The PDK used here is IHP SG13G2 with a modified .lib file: the timing, capacitance and power values were changed, while the .lef, .gds and wire RC files are unchanged. All results below are for the modified .lib, and differ from what the original PDK gives.

[src/rtl/pipeline_scoreboard_pkg.sv]
// Shared types for the RISCAT pipeline scoreboard: per-stage tracking entry and forward-select.
// Entry fields are sized for the largest supported configuration (REG_AW <= 8, DEPTH <= 15).
package riscat_pipe_pkg;

  localparam int SB_AW_MAX = 8;
  localparam int SB_LW_MAX = 4;

  typedef logic [SB_LW_MAX-1:0] fwd_sel_t;

  typedef struct packed {
    logic                 valid;
    logic [SB_AW_MAX-1:0] rd;
    logic [SB_LW_MAX-1:0] rem;
  } sb_entry_t;

  localparam fwd_sel_t FWD_REGFILE = '0;

  function automatic logic [SB_LW_MAX-1:0] rem_dec(input logic [SB_LW_MAX-1:0] r);
    return (r == '0) ? '0 : r - SB_LW_MAX'(1);
  endfunction

endpackage

[src/rtl/pipeline_scoreboard_src_match.sv]
// Per-source priority search over the in-flight entries; the youngest matching stage decides
// between a forward from that stage, a hazard, or the regfile path.
module scoreboard_src_match import riscat_pipe_pkg::*; #(
  parameter int DEPTH  = 3,
  parameter int REG_AW = 5,
  localparam int LW    = $clog2(DEPTH + 1)
) (
  input  sb_entry_t         entries [DEPTH],
  input  logic [REG_AW-1:0] rs,
  input  logic              rs_en,
  output logic [LW-1:0]     fwd_sel,
  output logic              hazard
);

  always_comb begin
    fwd_sel = LW'(FWD_REGFILE);
    hazard  = 1'b0;
    if (rs_en && (rs != '0)) begin
      // Walk oldest to youngest so the youngest match overrides (WAW).
      for (int s = DEPTH; s >= 1; s--) begin
        if (entries[s-1].valid && (entries[s-1].rd == SB_AW_MAX'(rs))) begin
          if (entries[s-1].rem == '0) begin
            fwd_sel = LW'(s);
            hazard  = 1'b0;
          end else begin
            fwd_sel = LW'(FWD_REGFILE);
            hazard  = 1'b1;
          end
        end
      end
    end
  end

endmodule

[src/rtl/pipeline_scoreboard.sv]
// Hazard/forwarding tracker: shifts in-flight destinations through DEPTH post-issue stages,
// drives per-source forward selects and stalls issue until a needed result exists.
module pipeline_scoreboard import riscat_pipe_pkg::*; #(
  parameter int NUM_SRC = 2,
  parameter int DEPTH   = 3,
  parameter int REG_AW  = 5,
  localparam int LW     = $clog2(DEPTH + 1)
) (
  input  logic                      clk,
  input  logic                      reset_n,
  input  logic                      issue_valid,
  input  logic [REG_AW-1:0]         issue_rd,
  input  logic [LW-1:0]             issue_lat,
  input  logic [NUM_SRC*REG_AW-1:0] issue_rs,
  input  logic [NUM_SRC-1:0]        issue_rs_en,
  output logic                      issue_ready,
  output logic [NUM_SRC*LW-1:0]     fwd_sel,
  input  logic                      flush,
  output logic [31:0]               stall_count
);

  sb_entry_t          entry_q [DEPTH];
  sb_entry_t          entry_d [DEPTH];
  logic [NUM_SRC-1:0] hazard;
  logic [31:0]        stall_count_q;
  logic [31:0]        stall_count_d;

  for (genvar i = 0; i < NUM_SRC; i++) begin : g_src
    scoreboard_src_match #(
      .DEPTH  (DEPTH),
      .REG_AW (REG_AW)
    ) u_match (
      .entries (entry_q),
      .rs      (issue_rs[i*REG_AW +: REG_AW]),
      .rs_en   (issue_rs_en[i]),
      .fwd_sel (fwd_sel[i*LW +: LW]),
      .hazard  (hazard[i])
    );
  end

  assign issue_ready = ~(|hazard) & ~flush;
  assign stall_count = stall_count_q;

  always_comb begin
    entry_d[0].valid = issue_valid & issue_ready & ~flush & (issue_rd != '0);
    entry_d[0].rd    = SB_AW_MAX'(issue_rd);
    entry_d[0].rem   = SB_LW_MAX'(issue_lat) - SB_LW_MAX'(1);
    // Flush kills whatever is leaving stage 1 on this edge; the last stage simply retires.
    for (int s = 1; s < DEPTH; s++) begin
      entry_d[s].valid = entry_q[s-1].valid & ~(flush && (s == 1));
      entry_d[s].rd    = entry_q[s-1].rd;
      entry_d[s].rem   = rem_dec(entry_q[s-1].rem);
    end
  end

  always_comb begin
    stall_count_d = stall_count_q;
    if (issue_valid && !issue_ready && !flush && (stall_count_q != 32'hFFFF_FFFF))
      stall_count_d = stall_count_q + 32'd1;
  end

  always_ff @(posedge clk or negedge reset_n) begin
    if (!reset_n) begin
      for (int s = 0; s < DEPTH; s++) entry_q[s] <= '0;
      stall_count_q <= '0;
    end else begin
      for (int s = 0; s < DEPTH; s++) entry_q[s] <= entry_d[s];
      stall_count_q <= stall_count_d;
    end
  end

  always_ff @(posedge clk) begin
    if (reset_n && issue_valid && issue_ready && (issue_rd != '0))
      assert ((issue_lat != '0) && (int'(issue_lat) <= DEPTH));
  end

endmodule

[config.mk]
export PLATFORM = ihp-sg13g2
export DESIGN_NAME = pipeline_scoreboard
export DESIGN_NICKNAME = d
export VERILOG_FILES = /design/src/rtl/pipeline_scoreboard_pkg.sv /design/src/rtl/pipeline_scoreboard_src_match.sv /design/src/rtl/pipeline_scoreboard.sv
export SDC_FILE = /design/constraint.sdc
export NUM_CORES = 1
export LEC_CHECK = 0
export ABC_CLOCK_PERIOD_IN_PS = 4300
export BUFFER_PORTS_ARGS = -buffer_cell sg13g2_buf_2
export CAP_MARGIN = 5
export CORE_MARGIN = 24
export CORE_UTILIZATION = 30
export CTS_BUF_LIST = sg13g2_buf_4 sg13g2_buf_8 sg13g2_buf_16
export CTS_CLUSTER_SIZE = 5
export DETAILED_ROUTE_END_ITERATION = 8
export GPL_TIMING_DRIVEN = 0
export LIB_FILES = /design/modified/sg13g2_stdcell_typ_1p20V_25C.lib
export PLACE_DENSITY = 0.46
export REMOVE_ABC_BUFFERS = 1
export SKIP_CTS_REPAIR_TIMING = 1
export SLEW_MARGIN = 20
export SYNTH_ARGS = -nofsm -noshare
export SYNTH_HDL_FRONTEND = slang
export SYNTH_HIERARCHICAL = 1
export SYNTH_SLANG_ARGS = --single-unit
[constraint.sdc]
create_clock -name clk -period 4.3 [get_ports clk]
set_clock_uncertainty 0.15 [all_clocks]
set_input_delay 0.215 -clock clk [delete_from_list [all_inputs] [get_ports clk]]
set_output_delay 0.215 -clock clk [all_outputs]
set_load 0.05 [all_outputs]
[ihp-sg13g2_excerpts/config.mk]
# From ihp-sg13g2/config.mk (excerpt)
# The design's config.mk overrides what is set with ?=.
export DONT_USE_CELLS += \
sg13g2_lgcp_1 \
sg13g2_sighold \
sg13g2_slgcp_1 \
sg13g2_dfrbp_2
export MIN_ROUTING_LAYER    ?= Metal2
export MAX_ROUTING_LAYER    ?= Metal5
[ihp-sg13g2_excerpts/tech.lef]
# From ihp-sg13g2/lef/sg13g2_tech.lef (excerpt)
LAYER Metal2
  TYPE ROUTING ;
  DIRECTION VERTICAL ;
  PITCH 0.48 ;
  WIDTH 0.20 ;
END Metal2
LAYER Metal3
  TYPE ROUTING ;
  DIRECTION HORIZONTAL ;
  PITCH 0.42 ;
  WIDTH 0.20 ;
END Metal3
LAYER Metal4
  TYPE ROUTING ;
  DIRECTION VERTICAL ;
  PITCH 0.48 ;
  WIDTH 0.20 ;
END Metal4
LAYER Metal5
  TYPE ROUTING ;
  DIRECTION HORIZONTAL ;
  PITCH 0.42 ;
  WIDTH 0.20 ;
END Metal5
# From ihp-sg13g2/lef/sg13g2_stdcell.lef (excerpt)
SITE CoreSite
  CLASS CORE ;
  SIZE 0.48 BY 3.78 ;
END CoreSite
[ihp-sg13g2_excerpts/setRC.tcl]
# From ihp-sg13g2/setRC.tcl (excerpt)
# Resistance in kohm and capacitance in pF, per um of wire. Final timing uses extracted values instead.
set_layer_rc -layer Metal2 -resistance 2.53519E-03 -capacitance 1.69121E-04
set_layer_rc -layer Metal3 -resistance 1.54329E-03 -capacitance 1.82832E-04
set_layer_rc -layer Metal4 -resistance 6.31424E-04 -capacitance 1.66454E-04
set_layer_rc -layer Metal5 -resistance 6.84051E-04 -capacitance 8.57431E-05
set_wire_rc -signal -resistance 2.07259E-03 -capacitance 1.73072E-04
set_wire_rc -clock -resistance 2.48603E-03 -capacitance 1.44812E-04
[ihp-sg13g2_excerpts/modified/cells.lib]
/* Modified .lib (not the original IHP SG13G2 values) */
/* Excerpt of the modified library that the flow read. It holds, for a selection of cell families,
   the type with the most total area after synthesis of run 1. It also covers part of the worst
   setup path after synthesis of run 1. Some of that path's arcs have their delay table, with only
   the index points near the path's slews and loads. Of an arc's conditions, only those that set its
   delay on the path are kept. The other tables are samples, cut to their first index points.
   Everything else is left out. */
/* /design/modified/sg13g2_stdcell_typ_1p20V_25C.lib (modified) */
library (sg13g2_stdcell_typ_1p20V_25C) {
  delay_model : table_lookup;
  capacitive_load_unit (1,pf);
  leakage_power_unit : "1pW";
  time_unit : "1ns";
  voltage_unit : "1V";
  input_threshold_pct_fall : 50;
  input_threshold_pct_rise : 50;
  nom_voltage : 1.2;
  output_threshold_pct_fall : 50;
  output_threshold_pct_rise : 50;
  slew_lower_threshold_pct_fall : 20;
  slew_lower_threshold_pct_rise : 20;
  slew_upper_threshold_pct_fall : 80;
  slew_upper_threshold_pct_rise : 80;
  power_lut_template (POWER_7x7ds1) {
    variable_1 : input_transition_time;
    variable_2 : total_output_net_capacitance;
  }
  lu_table_template (TIMING_DELAY_7x7ds1) {
    variable_1 : input_net_transition;
    variable_2 : total_output_net_capacitance;
  }
  power_lut_template (passive_POWER_7x1ds1) {
    variable_1 : input_transition_time;
  }
  cell (sg13g2_a21oi_1) {
    area : 9.072;
    cell_leakage_power : 202.624;
    pin (Y) {
      direction : "output";
      function : "!((A1*A2)+B1)";
      timing () {
        related_pin : "A2";
        timing_sense : negative_unate;
        timing_type : combinational;
        cell_rise (TIMING_DELAY_7x7ds1) {
          index_1 ("0.0186, 0.0966");
          index_2 ("0.001, 0.0234, 0.039");
          values ( \
            "0.0708797, 0.240522, 0.357069", \
            "0.107231, 0.283332, 0.400061" \
          );
        }
      }
    }
    pin (A1) {
      direction : "input";
      capacitance : 0.00268239;
      rise_capacitance : 0.00265747;
      fall_capacitance : 0.00270731;
    }
    pin (A2) {
      direction : "input";
      capacitance : 0.00271405;
      rise_capacitance : 0.00275528;
      fall_capacitance : 0.00267281;
    }
    pin (B1) {
      direction : "input";
      capacitance : 0.00256168;
      rise_capacitance : 0.00262443;
      fall_capacitance : 0.00249893;
    }
  }
  cell (sg13g2_and2_1) {
    area : 9.072;
    cell_leakage_power : 209.167;
    pin (X) {
      direction : "output";
      function : "(A*B)";
      timing () {
        related_pin : "B";
        timing_sense : positive_unate;
        timing_type : combinational;
        cell_rise (TIMING_DELAY_7x7ds1) {
          index_1 ("0.0966, 0.174");
          index_2 ("0.001, 0.0234");
          values ( \
            "0.122138, 0.205697", \
            "0.147432, 0.232428" \
          );
        }
      }
    }
    pin (A) {
      direction : "input";
      capacitance : 0.00200862;
      rise_capacitance : 0.00201005;
      fall_capacitance : 0.00200718;
    }
    pin (B) {
      direction : "input";
      capacitance : 0.00200353;
      rise_capacitance : 0.00204571;
      fall_capacitance : 0.00196136;
    }
  }
  cell (sg13g2_buf_2) {
    area : 9.072;
    pin (X) {
      direction : "output";
      function : "A";
      timing () {
        related_pin : "A";
        timing_sense : positive_unate;
        timing_type : combinational;
        cell_rise (TIMING_DELAY_7x7ds1) {
          index_1 ("0.0966, 0.174");
          index_2 ("0.001, 0.0468");
          values ( \
            "0.100054, 0.176254", \
            "0.125974, 0.203759" \
          );
        }
      }
    }
    pin (A) {
      direction : "input";
      capacitance : 0.00240972;
      rise_capacitance : 0.00244996;
      fall_capacitance : 0.00236948;
    }
  }
  cell (sg13g2_buf_4) {
    area : 14.5152;
    cell_leakage_power : 465.549;
    pin (X) {
      direction : "output";
      function : "A";
    }
    pin (A) {
      direction : "input";
      capacitance : 0.00340598;
      rise_capacitance : 0.00355046;
      fall_capacitance : 0.0032615;
    }
  }
  cell (sg13g2_dfrbpq_1) {
    area : 48.9888;
    cell_leakage_power : 709.617;
    pin (Q) {
      direction : "output";
      function : "IQ";
      timing () {
        related_pin : "CLK";
        timing_sense : non_unate;
        timing_type : rising_edge;
        cell_fall (TIMING_DELAY_7x7ds1) {
          index_1 ("0.0186, 0.0966");
          index_2 ("0.001, 0.0234");
          values ( \
            "0.237599, 0.322042", \
            "0.295517, 0.380154" \
          );
        }
      }
    }
    pin (CLK) {
      direction : "input";
      capacitance : 0.0026312;
      rise_capacitance : 0.00282088;
      fall_capacitance : 0.00240989;
      internal_power () {
        rise_power (passive_POWER_7x1ds1) {
          index_1 ("0.0186, 0.0966");
          values ( \
            "0.00806416, 0.00778216" \
          );
        }
      }
    }
    pin (D) {
      direction : "input";
      capacitance : 0.00134864;
      rise_capacitance : 0.00133905;
      fall_capacitance : 0.00135823;
    }
    pin (RESET_B) {
      direction : "input";
      capacitance : 0.00483233;
      rise_capacitance : 0.00484176;
      fall_capacitance : 0.00482446;
    }
    ff (IQ,IQN) {
      clear : "RESET_B'";
      clocked_on : "CLK";
      next_state : "D";
    }
  }
  cell (sg13g2_inv_1) {
    area : 5.4432;
    cell_leakage_power : 83.1642;
    pin (Y) {
      direction : "output";
      function : "!(A)";
      timing () {
        related_pin : "A";
        timing_sense : negative_unate;
        timing_type : combinational;
        cell_rise (TIMING_DELAY_7x7ds1) {
          index_1 ("0.0186, 0.0966, 0.174");
          index_2 ("0.001, 0.0234, 0.039");
          values ( \
            "0.0230325, 0.0950845, 0.143513", \
            "0.0446134, 0.142664, 0.193023", \
            "0.0553944, 0.180354, 0.236585" \
          );
        }
      }
    }
    pin (A) {
      direction : "input";
      capacitance : 0.00226529;
      rise_capacitance : 0.00230617;
      fall_capacitance : 0.00222441;
    }
  }
  cell (sg13g2_mux2_1) {
    area : 18.144;
    cell_leakage_power : 455.727;
    pin (X) {
      direction : "output";
      function : "(!S*A0)+(S*A1)";
      timing () {
        related_pin : "A0";
        timing_sense : positive_unate;
        timing_type : combinational;
        cell_rise (TIMING_DELAY_7x7ds1) {
          index_1 ("0.0186, 0.0966, 0.174");
          index_2 ("0.001, 0.0234, 0.039");
          values ( \
            "0.0785401, 0.148746, 0.192875", \
            "0.113845, 0.184382, 0.228606", \
            "0.13787, 0.209294, 0.253661" \
          );
        }
      }
    }
    pin (A0) {
      direction : "input";
      capacitance : 0.00186297;
      rise_capacitance : 0.00189142;
      fall_capacitance : 0.00183451;
    }
    pin (A1) {
      direction : "input";
      capacitance : 0.00193269;
      rise_capacitance : 0.00196102;
      fall_capacitance : 0.00190435;
    }
    pin (S) {
      direction : "input";
      capacitance : 0.00338371;
      rise_capacitance : 0.00341472;
      fall_capacitance : 0.0033527;
    }
  }
  cell (sg13g2_nand2b_1) {
    area : 9.072;
    pin (Y) {
      direction : "output";
      function : "!(!A_N*B)";
      timing () {
        related_pin : "B";
        timing_sense : negative_unate;
        timing_type : combinational;
        cell_fall (TIMING_DELAY_7x7ds1) {
          index_1 ("0.0186, 0.0966, 0.174");
          index_2 ("0.001, 0.0234");
          values ( \
            "0.0442908, 0.155032", \
            "0.0715678, 0.19652", \
            "0.0882483, 0.232632" \
          );
        }
      }
    }
    pin (A_N) {
      direction : "input";
      capacitance : 0.00188343;
      rise_capacitance : 0.00190856;
      fall_capacitance : 0.0018583;
    }
    pin (B) {
      direction : "input";
      capacitance : 0.00254131;
      rise_capacitance : 0.00264072;
      fall_capacitance : 0.00244191;
    }
  }
  cell (sg13g2_nand4_1) {
    area : 10.8864;
    cell_leakage_power : 92.4875;
    pin (Y) {
      direction : "output";
      function : "!(A*B*C*D)";
      internal_power () {
        related_pin : "D";
        rise_power (POWER_7x7ds1) {
          index_1 ("0.0186, 0.0966");
          index_2 ("0.001, 0.0234, 0.039");
          values ( \
            "0.0021097, 0.00207582, 0.0020734", \
            "0.00192694, 0.00200062, 0.00195452" \
          );
        }
      }
    }
    pin (A) {
      direction : "input";
      capacitance : 0.00241167;
      rise_capacitance : 0.00243807;
      fall_capacitance : 0.00238525;
    }
    pin (B) {
      direction : "input";
      capacitance : 0.00252869;
      rise_capacitance : 0.00260986;
      fall_capacitance : 0.0024475;
    }
    pin (C) {
      direction : "input";
      capacitance : 0.00254442;
      rise_capacitance : 0.00263627;
      fall_capacitance : 0.00245256;
    }
    pin (D) {
      direction : "input";
      capacitance : 0.00251945;
      rise_capacitance : 0.00262187;
      fall_capacitance : 0.00241703;
    }
  }
  cell (sg13g2_nor4_1) {
    area : 10.8864;
    pin (Y) {
      direction : "output";
      function : "!(A+B+C+D)";
      timing () {
        related_pin : "A";
        timing_sense : negative_unate;
        timing_type : combinational;
        cell_rise (TIMING_DELAY_7x7ds1) {
          index_1 ("0.0186, 0.0966");
          index_2 ("0.001, 0.0234");
          values ( \
            "0.110076, 0.363472", \
            "0.134103, 0.388239" \
          );
        }
      }
    }
    pin (A) {
      direction : "input";
      capacitance : 0.00200112;
      rise_capacitance : 0.00197811;
      fall_capacitance : 0.00202413;
    }
    pin (B) {
      direction : "input";
      capacitance : 0.00201201;
      rise_capacitance : 0.00200589;
      fall_capacitance : 0.00201812;
    }
    pin (C) {
      direction : "input";
      capacitance : 0.00199146;
      rise_capacitance : 0.00200073;
      fall_capacitance : 0.00198218;
    }
    pin (D) {
      direction : "input";
      capacitance : 0.00189784;
      rise_capacitance : 0.00195939;
      fall_capacitance : 0.00183629;
    }
  }
  cell (sg13g2_nor4_2) {
    area : 21.7728;
    cell_leakage_power : 205.521;
    pin (Y) {
      direction : "output";
      function : "!(A+B+C+D)";
    }
    pin (A) {
      direction : "input";
      capacitance : 0.00385845;
      rise_capacitance : 0.00381387;
      fall_capacitance : 0.00390302;
    }
    pin (B) {
      direction : "input";
      capacitance : 0.0038305;
      rise_capacitance : 0.00381887;
      fall_capacitance : 0.00384212;
    }
    pin (C) {
      direction : "input";
      capacitance : 0.00380028;
      rise_capacitance : 0.0038191;
      fall_capacitance : 0.00378146;
    }
    pin (D) {
      direction : "input";
      capacitance : 0.00370776;
      rise_capacitance : 0.00383152;
      fall_capacitance : 0.003584;
    }
  }
  cell (sg13g2_o21ai_1) {
    area : 9.072;
    cell_leakage_power : 197.558;
    pin (Y) {
      direction : "output";
      function : "!((A1+A2)*B1)";
      timing () {
        related_pin : "A1";
        timing_sense : negative_unate;
        timing_type : combinational;
        cell_rise (TIMING_DELAY_7x7ds1) {
          index_1 ("0.0186, 0.0966, 0.174");
          index_2 ("0.001, 0.0234, 0.039");
          values ( \
            "0.0668415, 0.223627, 0.330984", \
            "0.0953483, 0.256032, 0.363672", \
            "0.113884, 0.283765, 0.391799" \
          );
        }
      }
    }
    pin (A1) {
      direction : "input";
      capacitance : 0.0023938;
      rise_capacitance : 0.00245957;
      fall_capacitance : 0.00232803;
    }
    pin (A2) {
      direction : "input";
      capacitance : 0.00237183;
      rise_capacitance : 0.00250455;
      fall_capacitance : 0.0022391;
    }
    pin (B1) {
      direction : "input";
      capacitance : 0.00227884;
      rise_capacitance : 0.00234273;
      fall_capacitance : 0.00221494;
    }
  }
  cell (sg13g2_or4_1) {
    area : 14.5152;
    cell_leakage_power : 209.744;
    pin (X) {
      direction : "output";
      function : "(A+B+C+D)";
      timing () {
        related_pin : "A";
        timing_sense : positive_unate;
        timing_type : combinational;
        cell_fall (TIMING_DELAY_7x7ds1) {
          index_1 ("0.0186, 0.0966");
          index_2 ("0.001, 0.0234");
          values ( \
            "0.268308, 0.39354", \
            "0.306014, 0.431217" \
          );
        }
      }
    }
    pin (A) {
      direction : "input";
      capacitance : 0.00209616;
      rise_capacitance : 0.00210683;
      fall_capacitance : 0.00208549;
    }
    pin (B) {
      direction : "input";
      capacitance : 0.00202269;
      rise_capacitance : 0.00205112;
      fall_capacitance : 0.00199427;
    }
    pin (C) {
      direction : "input";
      capacitance : 0.00199616;
      rise_capacitance : 0.00203745;
      fall_capacitance : 0.00195487;
    }
    pin (D) {
      direction : "input";
      capacitance : 0.00192965;
      rise_capacitance : 0.00201412;
      fall_capacitance : 0.00184519;
    }
  }
  cell (sg13g2_tielo) {
    area : 7.2576;
    cell_leakage_power : 78.0948;
    pin (L_LO) {
      direction : "output";
      function : "0";
    }
  }
  cell (sg13g2_xnor2_1) {
    area : 14.5152;
    cell_leakage_power : 264.883;
    pin (Y) {
      direction : "output";
      function : "!(A^B)";
      internal_power () {
        related_pin : "B";
        rise_power (POWER_7x7ds1) {
          index_1 ("0.0186, 0.0966, 0.174");
          index_2 ("0.001, 0.0234");
          values ( \
            "0.00620463, 0.00617885", \
            "0.00594163, 0.00606459", \
            "0.00594598, 0.00607547" \
          );
        }
      }
    }
    pin (A) {
      direction : "input";
      capacitance : 0.00371038;
      rise_capacitance : 0.00373229;
      fall_capacitance : 0.00368848;
    }
    pin (B) {
      direction : "input";
      capacitance : 0.00335828;
      rise_capacitance : 0.00337234;
      fall_capacitance : 0.00334423;
    }
  }
  cell (sg13g2_xor2_1) {
    area : 14.5152;
    pin (X) {
      direction : "output";
      function : "(A^B)";
      timing () {
        related_pin : "A";
        timing_sense : positive_unate;
        timing_type : combinational;
        when : "!B";
        cell_fall (TIMING_DELAY_7x7ds1) {
          index_1 ("0.0186, 0.0966, 0.174");
          index_2 ("0.001, 0.0234");
          values ( \
            "0.141128, 0.240196", \
            "0.187697, 0.288398", \
            "0.218997, 0.322488" \
          );
        }
      }
    }
    pin (A) {
      direction : "input";
      capacitance : 0.00379188;
      rise_capacitance : 0.00383701;
      fall_capacitance : 0.00374674;
    }
    pin (B) {
      direction : "input";
      capacitance : 0.0033895;
      rise_capacitance : 0.00344307;
      fall_capacitance : 0.00333594;
    }
  }
}
# results with the modified .lib
# The excerpt's cells in the synthesized netlist of run 1
# lib_cell n total_area_um2
set synth_cell_usage {}
lappend synth_cell_usage {dfrbpq_1 61 2988.3}
lappend synth_cell_usage {xnor2_1 29 420.9}
lappend synth_cell_usage {xor2_1 23 333.8}
lappend synth_cell_usage {nand4_1 15 163.3}
lappend synth_cell_usage {a21oi_1 15 136.1}
lappend synth_cell_usage {nor4_2 6 130.6}
lappend synth_cell_usage {nor4_1 10 108.9}
lappend synth_cell_usage {and2_1 10 90.7}
lappend synth_cell_usage {or4_1 6 87.1}
lappend synth_cell_usage {nand2b_1 7 63.5}
lappend synth_cell_usage {o21ai_1 5 45.4}
lappend synth_cell_usage {inv_1 7 38.1}
lappend synth_cell_usage {mux2_1 2 36.3}
lappend synth_cell_usage {buf_4 1 14.5}
lappend synth_cell_usage {buf_2 1 9.1}
lappend synth_cell_usage {tielo 1 7.3}
lappend synth_cell_usage {{types not in the excerpt (15)} 80 794.7}
lappend synth_cell_usage {{all cells} 279 5468.6}

# Slew, load and delay along the worst setup path after synthesis of run 1
# No wires, ideal clock.
dict set report synth_launch {
  path_kind {reg2reg}
  launch_clock_arrival_ns 0.0000
}
# lib_cell pins edges in_slew_ns output_load_pF cell_delay_ns
set synth_arcs {}
lappend synth_arcs {dfrbpq_1 CLK->Q rise->fall 0.0000 0.0088 0.2534}
lappend synth_arcs {xor2_1 A->X fall->fall 0.0570 0.0020 0.1686}
lappend synth_arcs {nor4_1 A->Y fall->rise 0.0632 0.0020 0.1357}
lappend synth_arcs {and2_1 B->X rise->rise 0.0969 0.0118 0.1624}
lappend synth_arcs {nand2b_1 B->Y rise->fall 0.0743 0.0027 0.0728}
lappend synth_arcs {a21oi_1 A2->Y fall->rise 0.0426 0.0040 0.1051}
lappend synth_arcs {nor2_1 A->Y rise->fall 0.0884 0.0103 0.0737}
lappend synth_arcs {or4_1 A->X fall->fall 0.0520 0.0025 0.2928}
lappend synth_arcs {a21oi_1 B1->Y fall->rise 0.0602 0.0051 0.1082}
lappend synth_arcs {buf_2 A->X rise->rise 0.0967 0.0269 0.1432}
lappend synth_arcs {nand4_1 D->Y rise->fall 0.0719 0.0033 0.1398}
lappend synth_arcs {xnor2_1 B->Y fall->fall 0.1502 0.0014 0.1930}
dict set report synth_capture {
  arrival_time_ns 1.8486
  t_required_ns 3.9212
  path_slack_ns 2.0725
}

# results with the modified .lib
==> results of run 1 <==
-- area by class of cell --
class | count | share of cell area
flip-flops and latches | 61 | 0.4207
clock buffers | 17 | 0.1042
repair buffers | 81 | 0.1106
tie cells | 18 | 0.01839
inverters | 7 | 0.005364
multi-input cells | 207 | 0.3384
clock inverters | 3 | 0.002299
-- sequential cells by signal, indices dropped and copies added, names as in the netlist --
| name | flops |
|---|---|
| entry_q | 18 |
| entry_d | 11 |
| stall_count | 32 |
-- report_power, final --
group          internal (µW)  switching (µW)
clock                    706             201
combinational           30.7            27.3
sequential               566            7.14
total                   1300             235
-- metrics by stage --
stage               setup WS (ns)  instances
floorplan                   1.957        293
global placement            1.457        352
detailed placement          1.546        364
CTS                         1.530        384
global route                1.260        394
finish                      1.545        394
-- layout by cell type (no fill, tap or decap), drive strengths merged, types with 3 or more instances in the layout --
cell type and count:
a21oi 17, and2 10, and3 7, buf 88, dfrbpq 61, dlygate4sd3 10
inv 10, nand2 11, nand2b 9, nand3 16, nand4 15, nor2 14
nor2b 7, nor3 11, nor4 16, o21ai 5, or2 3, or4 8
tielo 18, xnor2 29, xor2 23
-- path summary, 6_finish.rpt --
| path | endpoint | slack [ns] |
|---|---|---|
| min in group clk | entry_q[38] | 0.08 |
| min reg2reg | entry_q[12] | 0.19 |
| min | entry_q[1] | 0.01 |
| max | stall_count[11] | 1.55 |
| max in group asynchronous | entry_d[17] | 3.23 |
| max reg2reg | stall_count[11] | 1.55 |
-- cells by family after synthesis --
logic type                Yosys count  synth area share
AOI/OAI and AO/OA                  23           0.04081
xor gates and xnor gates           52            0.1380
buffers and inverters              10           0.01261
DFF                                61            0.5464
muxes                               2          0.006636
other                               1          0.001327
and+or+nand+nor                   130            0.2541
-- cell usage after synthesis --
master    instances  area (µm²)
buf_4             1       14.52
xor2_1           23       333.8
a21oi_2           2       29.03
buf_2             1       9.072
a21oi_1          15       136.1
nand3_1          16       145.2
nor2_1           14       101.6
nand4_1          15       163.3
o21ai_1           5       45.36
nand2b_2          2       29.03
a21o_1            1       12.70
tielo             1       7.258
mux2_1            2       36.29
nand2_1          11       79.83
xnor2_1          29       420.9
buf_1             1       7.258
nor2b_1           7       63.50
inv_1             7       38.10
and3_1            7       88.91
or4_1             6       87.09
nand2b_1          7       63.50
dfrbpq_1         61        2988
and4_1            2       29.03
or4_2             2       32.66
or2_1             3       27.22
nor3_1            6       54.43
nor4_1           10       108.9
and2_1           10       90.72
nor3_2            5       81.65
nor4_2            6       130.6
nand3b_1          1       12.70
-- per-layer routing --
layer   vias up  global-route usage
Metal5        -                   0
Metal4        0                   0
Metal3        6             0.07385
Metal2      985              0.1102
Metal1     1253                   -
==> impl_metrics.ini, run 1 <==
[outcome]
status = complete, but fails checks
violations = max-fanout violations

[sta]
setup_viol_count_final = 0
drv_fanout = 1
slew_viol_final = 0
max_freq_mhz = 363.0
final_hold_viol_count = 0
post-route-period-util = 0.6407
finalSetupTns_ns = 0
relSlewSlack = 0.8683
fin_crit_ns = 2.755
tightestPinTransition_ns = 0.3302
hold-worst-slack_ns = 0.009967
rsz0062_at_grt = false

[setup_path]
cp_cell_sequence = xor2_1 -> nor4_1 -> and2_1 -> nand2b_1 -> a21oi_1 -> nor2_1 -> or4_1 -> a21oi_1 -> buf_1 -> nand4_1 -> xnor2_1
slowest_stage = or4_1
cp-end-kind = flop
cpMostUsedCell = a21oi_1
critPathMaxFanout = 8
worstPathRequired_ns = 4.43
cp.buffers_inverters = 1
crit_start = entry_d[19]
crit_type = flop to flop
crit_cells = 11
critPathTopFamily = simple AND/OR/NAND/NOR gates
reg2reg_from = entry_d[19]
start_kind = flop
slowest_delay_ns = 0.32
r2r_cells = 11
worstPathArrival_ns = 2.88

[layout]
multiInputGateArea_um2 = 2404
diodes = 0
nNetsFinal = 416
nFillCells = 1111
drive_above_1_share = 0.2360
seq_area_um2 = 2988
finish.utilization = 0.3981
syn_to_final_growth_pct = 29.89
post-route-cell-area_um2 = 7103

[cts]
h-tree-depth = 4
cts_tree = built
cts.root.buffer_cell = buf_4
clk_pin_slew_worst_paths_ns = 0.04
cts_buffer_depth = 2
clock-sinks = 61
insertion_delay_ns = 0.47
cts_made_buffers = 17

[place]
gp_congestion = 0.5240
io_buffers = 59
place_area_um2 = 6183
hpwl_um = 8371

[routing]
drc_errors = 0
wl_um = 10650
postRouteAntennaNets = 0
wl_metal4_um = 14
viasPerCell = 5.695
drtIter0Drc = 60
avgRoutedWirePerCell_um = 27.02
top_layer = Metal4
routedLengthmetal2_um = 5881
num_vias = 2244
firstDrtPassIters = 3
metal3_length_um = 4751

[grt]
grt_pass1_wl_um = 16520
grt_usage = 0.04504
antenna_found_initial = 0
grt_overflow = 0
grt_max_degree = 17
grt_pass1_vias = 2379

[yosys]
ys_seq_elements = 61
syn_area_um2 = 5469
ys_warn_count = 5
syn_inst = 279
ys_types = 31
avgSynthCellArea_um2 = 19.60
ys_seq_area_frac = 0.5464

[floorplan]
num_io_pins = 60
rows = 35
core-area_um2 = 17840
die_h_um = 183.0
die_area_um2 = 33490
start_util = 0.3065
fp.dieW_um = 183.0
n_tap_cell = 0

[power_and_ir_drop]
total_power_uw = 1540
power.density_nw_per_um2 = 216.7
leakagePower_uw = 0.9662
ir_drop_mv = 2.087

[job]
drv_cap = 0

[worst_hold_path]
min-delay-path-class = input pin to async pin
(Power assumes the default switching activity.)
==> run 2: changes to the inputs <==
--- a/config.mk
+++ b/config.mk
@@ -5,7 +5,7 @@
 export SDC_FILE = /design/constraint.sdc
 export NUM_CORES = 1
 export LEC_CHECK = 0
-export ABC_CLOCK_PERIOD_IN_PS = 4300
+export ABC_CLOCK_PERIOD_IN_PS = 2400
 export BUFFER_PORTS_ARGS = -buffer_cell sg13g2_buf_2
 export CAP_MARGIN = 5
 export CORE_MARGIN = 24
@@ -15,7 +15,7 @@
 export DETAILED_ROUTE_END_ITERATION = 8
 export GPL_TIMING_DRIVEN = 0
 export LIB_FILES = /design/modified/sg13g2_stdcell_typ_1p20V_25C.lib
-export PLACE_DENSITY = 0.46
+export PLACE_DENSITY = 0.47
 export REMOVE_ABC_BUFFERS = 1
 export SKIP_CTS_REPAIR_TIMING = 1
 export SLEW_MARGIN = 20
==> constraint.sdc (replaced) <==
create_clock -name clk -period 2.4 [get_ports clk]
set_clock_uncertainty 0.15 [all_clocks]
set_input_delay 0.12 -clock clk [delete_from_list [all_inputs] [get_ports clk]]
set_output_delay 0.12 -clock clk [all_outputs]
set_load 0.05 [all_outputs]
# results with the modified .lib
==> run 2 against run 1 <==
Net effect:
- the run ends with negative hold slack, max-fanout violations, negative setup slack unresolved
- power rose by 78%
- cell count rose by 6.1%
- critical path depth rose by 2
- critical path type unchanged
- critical endpoint is now stall_count[15]
==> impl_metrics.ini, run 2 (same netlist as run 1, synthesis figures left out) <==
[cts]
cts_tree = built
cts_made_buffers = 17
cts_buffer_depth = 2
cts.root.buffer_cell = buf_4
clock-sinks = 61
insertion_delay_ns = 0.47
clk_pin_slew_worst_paths_ns = 0.04
h-tree-depth = 4

[place]
place_ws_ns = -0.4087
gp_congestion = 0.5244
place_area_um2 = 6183
hpwl_um = 8334
io_buffers = 59

[job]
drv_cap = 0

[layout]
nNetsFinal = 440
layout_commonest_cell = buf_2
syn_to_final_growth_pct = 36.30
nFillCells = 1078
finish.utilization = 0.4177
final_cell_mix = buf_2 (58), dfrbpq_1 (54), xnor2_1 (29)
post-route-cell-area_um2 = 7454
diodes = 0
largest_register_ffs = 32
drive_above_1_share = 0.2751

[setup_path]
critPathMaxFanout = 5
worstPathArrival_ns = 2.55
worstPathRequired_ns = 2.52
start_kind = flop
crit_start = entry_d[19]
cp-end-kind = flop
crit_type = flop to flop
reg2reg_from = entry_d[19]
ff2ff_setup_slack_ns = -0.03

[routing]
avgRoutedWirePerCell_um = 25.94
firstDrtPassIters = 4
postRouteAntennaNets = 0
viasPerCell = 5.634
num_vias = 2355
drc_errors = 0
drtIter0Drc = 84
wl_um = 10840

[grt]
grt_max_degree = 17
grt_usage = 0.04411
grt_pass1_wl_um = 16210
busiest_layer = Metal2
grt_pass1_vias = 2363
antenna_found_initial = 0
grtUsagemetal4 = 0
grt_use_metal2 = 0.1054
grt_overflow = 0
gr-usage-metal3 = 0.07427

[power_and_ir_drop]
leakagePower_uw = 0.9490
power.density_nw_per_um2 = 368.4
ir_drop_mv = 3.581

[floorplan]
fp.dieW_um = 183.0
n_tap_cell = 0
core-area_um2 = 17840
die_area_um2 = 33490
rows = 35
num_io_pins = 60
die_h_um = 183.0
start_util = 0.3065

[sta]
drv_fanout = 1
post-route-period-util = 1.014
rsz0062_at_grt = true
finalWorstSetupSlack_ns = -0.03352
slew_viol_final = 0
final_hold_viol_count = 1
tightestPinTransition_ns = 0.3235
setup_viol_count_final = 3
hold-worst-slack_ns = -0.01769
fin_crit_ns = 2.434
relSlewSlack = 0.8710
max_freq_mhz = 410.9

[worst_hold_path]
min-delay-path-class = input pin to flop
hp-start = issue_rs_en[1]

[outcome]
status = complete, but fails checks
violations = negative hold slack, max-fanout violations, negative setup slack
run 2: critical path: stages, from the launching register on:
cell	delay [ns]
dfrbpq_2	0.30
xor2_1	0.22
nor4_2	0.07
and2_2	0.14
buf_8	0.10
a21oi_2	0.06
o21ai_1	0.07
a21oi_2	0.13
nor2_2	0.09
or4_1	0.29
a21oi_2	0.16
buf_1	0.12
nand4_1	0.15
xnor2_1	0.20
run 2: path summary, 6_finish.rpt:
path	end	depth (start not counted)
setup reg to reg	stall_count[15]	13
setup / recovery	stall_count[15]	13
hold reg to reg	entry_q[12]	0
max in group asynchronous	stall_count[26]	5
min in group asynchronous	stall_count[30]	3
hold / removal	entry_q[38]	5
run 2: area by class of cell:
class                      count  area, µm²  share of cell area
multi-input combinational    207       2453              0.3291
inverter                       7      38.10            0.005112
timing repair buffer         105       1074              0.1441
clock buffer                  17      740.3             0.09932
sequential                    61       3001              0.4026
clock inverter                 3      16.33            0.002191
tie                           18      130.6             0.01753
run 2: per-layer routing:
| metal | part of all wire | vias to the layer above | wire length (µm) |
|---|---|---|---|
| Metal5 | 0 | - | 0 |
| Metal4 | 0.0060 | 0 | 65 |
| Metal3 | 0.47 | 16 | 5087 |
| Metal2 | 0.52 | 1041 | 5690 |
| Metal1 | - | 1298 | - |
run 2: power by group:
| part | total [µW] | internal [µW] | switching [µW] |
|---|---|---|---|
| Sequential | 1030 | 1020 | 12.7 |
| Combinational | 110 | 59.1 | 51.0 |
| Clock | 1610 | 1260 | 341 |
run 2: metrics by stage:
stage	std cells	setup TNS [ns]	power [µW]	hold WS (ns)
after CTS	384	-5.988	2757	-0.4027
after global routing	418	-2.700	2840	-0.01340
after global placement	352	-5.537	1126	0.09249
after detailed placement	364	-5.612	1132	0.09248
final	418	-0.05140	2746	-0.01769
after floorplan	293	0	1080	0.01963
==> run 3: changes to the inputs <==
==> constraint.sdc (replaced) <==
create_clock -name clk -period 2.4 [get_ports clk]
set_clock_uncertainty 0.15 [all_clocks]
set_input_delay 0.72 -clock clk [delete_from_list [all_inputs] [get_ports clk]]
set_output_delay 0.72 -clock clk [all_outputs]
set_load 0.05 [all_outputs]
# results with the modified .lib
==> run 3 against run 2 <==
Net effect:
- the run ends with max-fanout violations, negative setup slack unresolved
- critical path type is now input pin to output port
- cell count decreased by 4.8%
- critical endpoint is now issue_ready
- utilization is 1.1 points lower
- clock-buffer cell count unchanged
- via count fell by 2.8%
- design area shrank 2.6%
- wire length fell by 2.1%
- combinational power decreased by 7%
- fmax shrank 13%
==> impl_metrics.ini, run 3 (same netlist as run 1, synthesis figures left out) <==
[outcome]
status = complete, but fails checks
violations = max-fanout violations, negative setup slack

[floorplan]
die_h_um = 183.0
rows = 35
core-area_um2 = 17840
n_tap_cell = 0
start_util = 0.3065
num_io_pins = 60
fp.dieW_um = 183.0
die_area_um2 = 33490

[grt]
grt_overflow = 0
grt_pass1_vias = 2363
grt_pass1_wl_um = 16210
grt_max_degree = 17
antenna_found_initial = 0
grt_usage = 0.04411

[layout]
syn_to_final_growth_pct = 32.78
post-route-cell-area_um2 = 7261
layout_commonest_cell = dfrbpq_1
nNetsFinal = 420
largest_register_ffs = 32
finish.utilization = 0.4069
nFillCells = 1078
final_cell_mix = dfrbpq_1 (50), buf_2 (48), xnor2_1 (29)
drive_above_1_share = 0.2965
diodes = 0

[cts]
cts.root.buffer_cell = buf_4
clk_pin_slew_worst_paths_ns = 0.04
cts_buffer_depth = 2
h-tree-depth = 4
insertion_delay_ns = 0.47
cts_tree = built
clock-sinks = 61
cts_made_buffers = 17

[setup_path]
slowest_delay_ns = 0.24
worstPathArrival_ns = 1.92
crit_type = input pin to output port
cp.buffers_inverters = 2
r2r_cells = 13
ff2ff_setup_slack_ns = -0.18
slowest_stage = nand4_1
start_kind = input pin
worstPathRequired_ns = 1.53
critPathTopFamily = simple AND/OR/NAND/NOR gates
r2r_end = stall_count[11]
critPathMaxFanout = 4
cp_cell_sequence = buf_2 -> xnor2_1 -> nand4_1 -> nor3_2 -> a21oi_2 -> o21ai_1 -> a21oi_2 -> nor3_2 -> buf_8
reg2reg_from = entry_d[6]
cp-end-kind = output port

[power_and_ir_drop]
leakagePower_uw = 0.9631
power.density_nw_per_um2 = 377.5
total_power_uw = 2741
ir_drop_mv = 3.453

[sta]
setup_viol_count_final = 27
tightestPinTransition_ns = 0.3239
drv_fanout = 1
final_hold_viol_count = 0
finalSetupTns_ns = -3.842
post-route-period-util = 1.161
slew_viol_final = 0
relSlewSlack = 0.8708
rsz0062_at_grt = true
finalWorstSetupSlack_ns = -0.3872
max_freq_mhz = 358.8
fin_crit_ns = 2.787

[worst_hold_path]
whs_path_depth = 0
worstHoldEndpoint = entry_q[12]
min-delay-path-class = flop to flop
hp-start = entry_d[12]

[routing]
postRouteAntennaNets = 0
drtIter0Drc = 108
firstDrtPassIters = 4
avgRoutedWirePerCell_um = 26.66
num_vias = 2289
viasPerCell = 5.751
drc_errors = 0
wl_um = 10610

[place]
gp_congestion = 0.5244
place_area_um2 = 6183
hpwl_um = 8334
io_buffers = 59

[job]
drv_cap = 0
-- run 3: final cells by class --
cell class                      count  area, µm²  area share
Clock buffer                       17      740.3      0.1019
Clock inverter                      3      16.33    0.002249
Inverter                            7      38.10    0.005247
Multi-Input combinational cell    207       2468      0.3398
Sequential cell                    61       3008      0.4143
Tie cell                           18      130.6     0.01799
Timing Repair Buffer               85      860.0      0.1184
-- run 3: power by group --
part	switching, µW	total [µW]	internal (µW)
clock network	344	1610	1260
logic	49.8	102	51.9
registers	12.7	1030	1020
-- run 3: worst register-to-register path, delay by kind of cell (launching register included) --
family | cells | stage delay, ns
buffers and inverters | 3 | 0.33
flip-flops | 1 | 0.29
XOR/XNOR | 2 | 0.33
AND/OR/NAND/NOR | 5 | 0.94
AO/OA/AOI/OAI | 3 | 0.34
-- run 3: worst max-delay path by stage --
stage,startpoint,to,slack [ns],cells past startpoint
floorplan,issue_rs[4],stall_count[11],-0.38,11
global placement,issue_rs[7],stall_count[11],-0.95,11
detailed placement,issue_rs[7],stall_count[11],-0.90,12
CTS,entry_d[19],issue_ready,-0.55,8
global route,entry_d[6],issue_ready,-0.50,8
finish,issue_rs[2],issue_ready,-0.39,9
-- run 3: layer usage --
layer | wire length, µm | GRT usage | vias to the layer above | part of all wire
Metal3 | 4931 | 0.07427 | 15 | 0.46
Metal4 | 82 | 0 | 0 | 0.0077
Metal2 | 5597 | 0.1054 | 1016 | 0.53
Metal5 | 0 | 0 | - | 0
Metal1 | - | - | 1258 | -
-- run 3: stage by stage --
step | instances | setup slack (ns) | hold WS [ns]
after floorplan | 293 | -0.3847 | 0.1628
after global placement | 352 | -0.9489 | 0.1849
after detailed placement | 364 | -0.9024 | 0.1802
after CTS | 384 | -0.5478 | 0.1973
after global routing | 398 | -0.5005 | 0.1799
final | 398 | -0.3872 | 0.1915
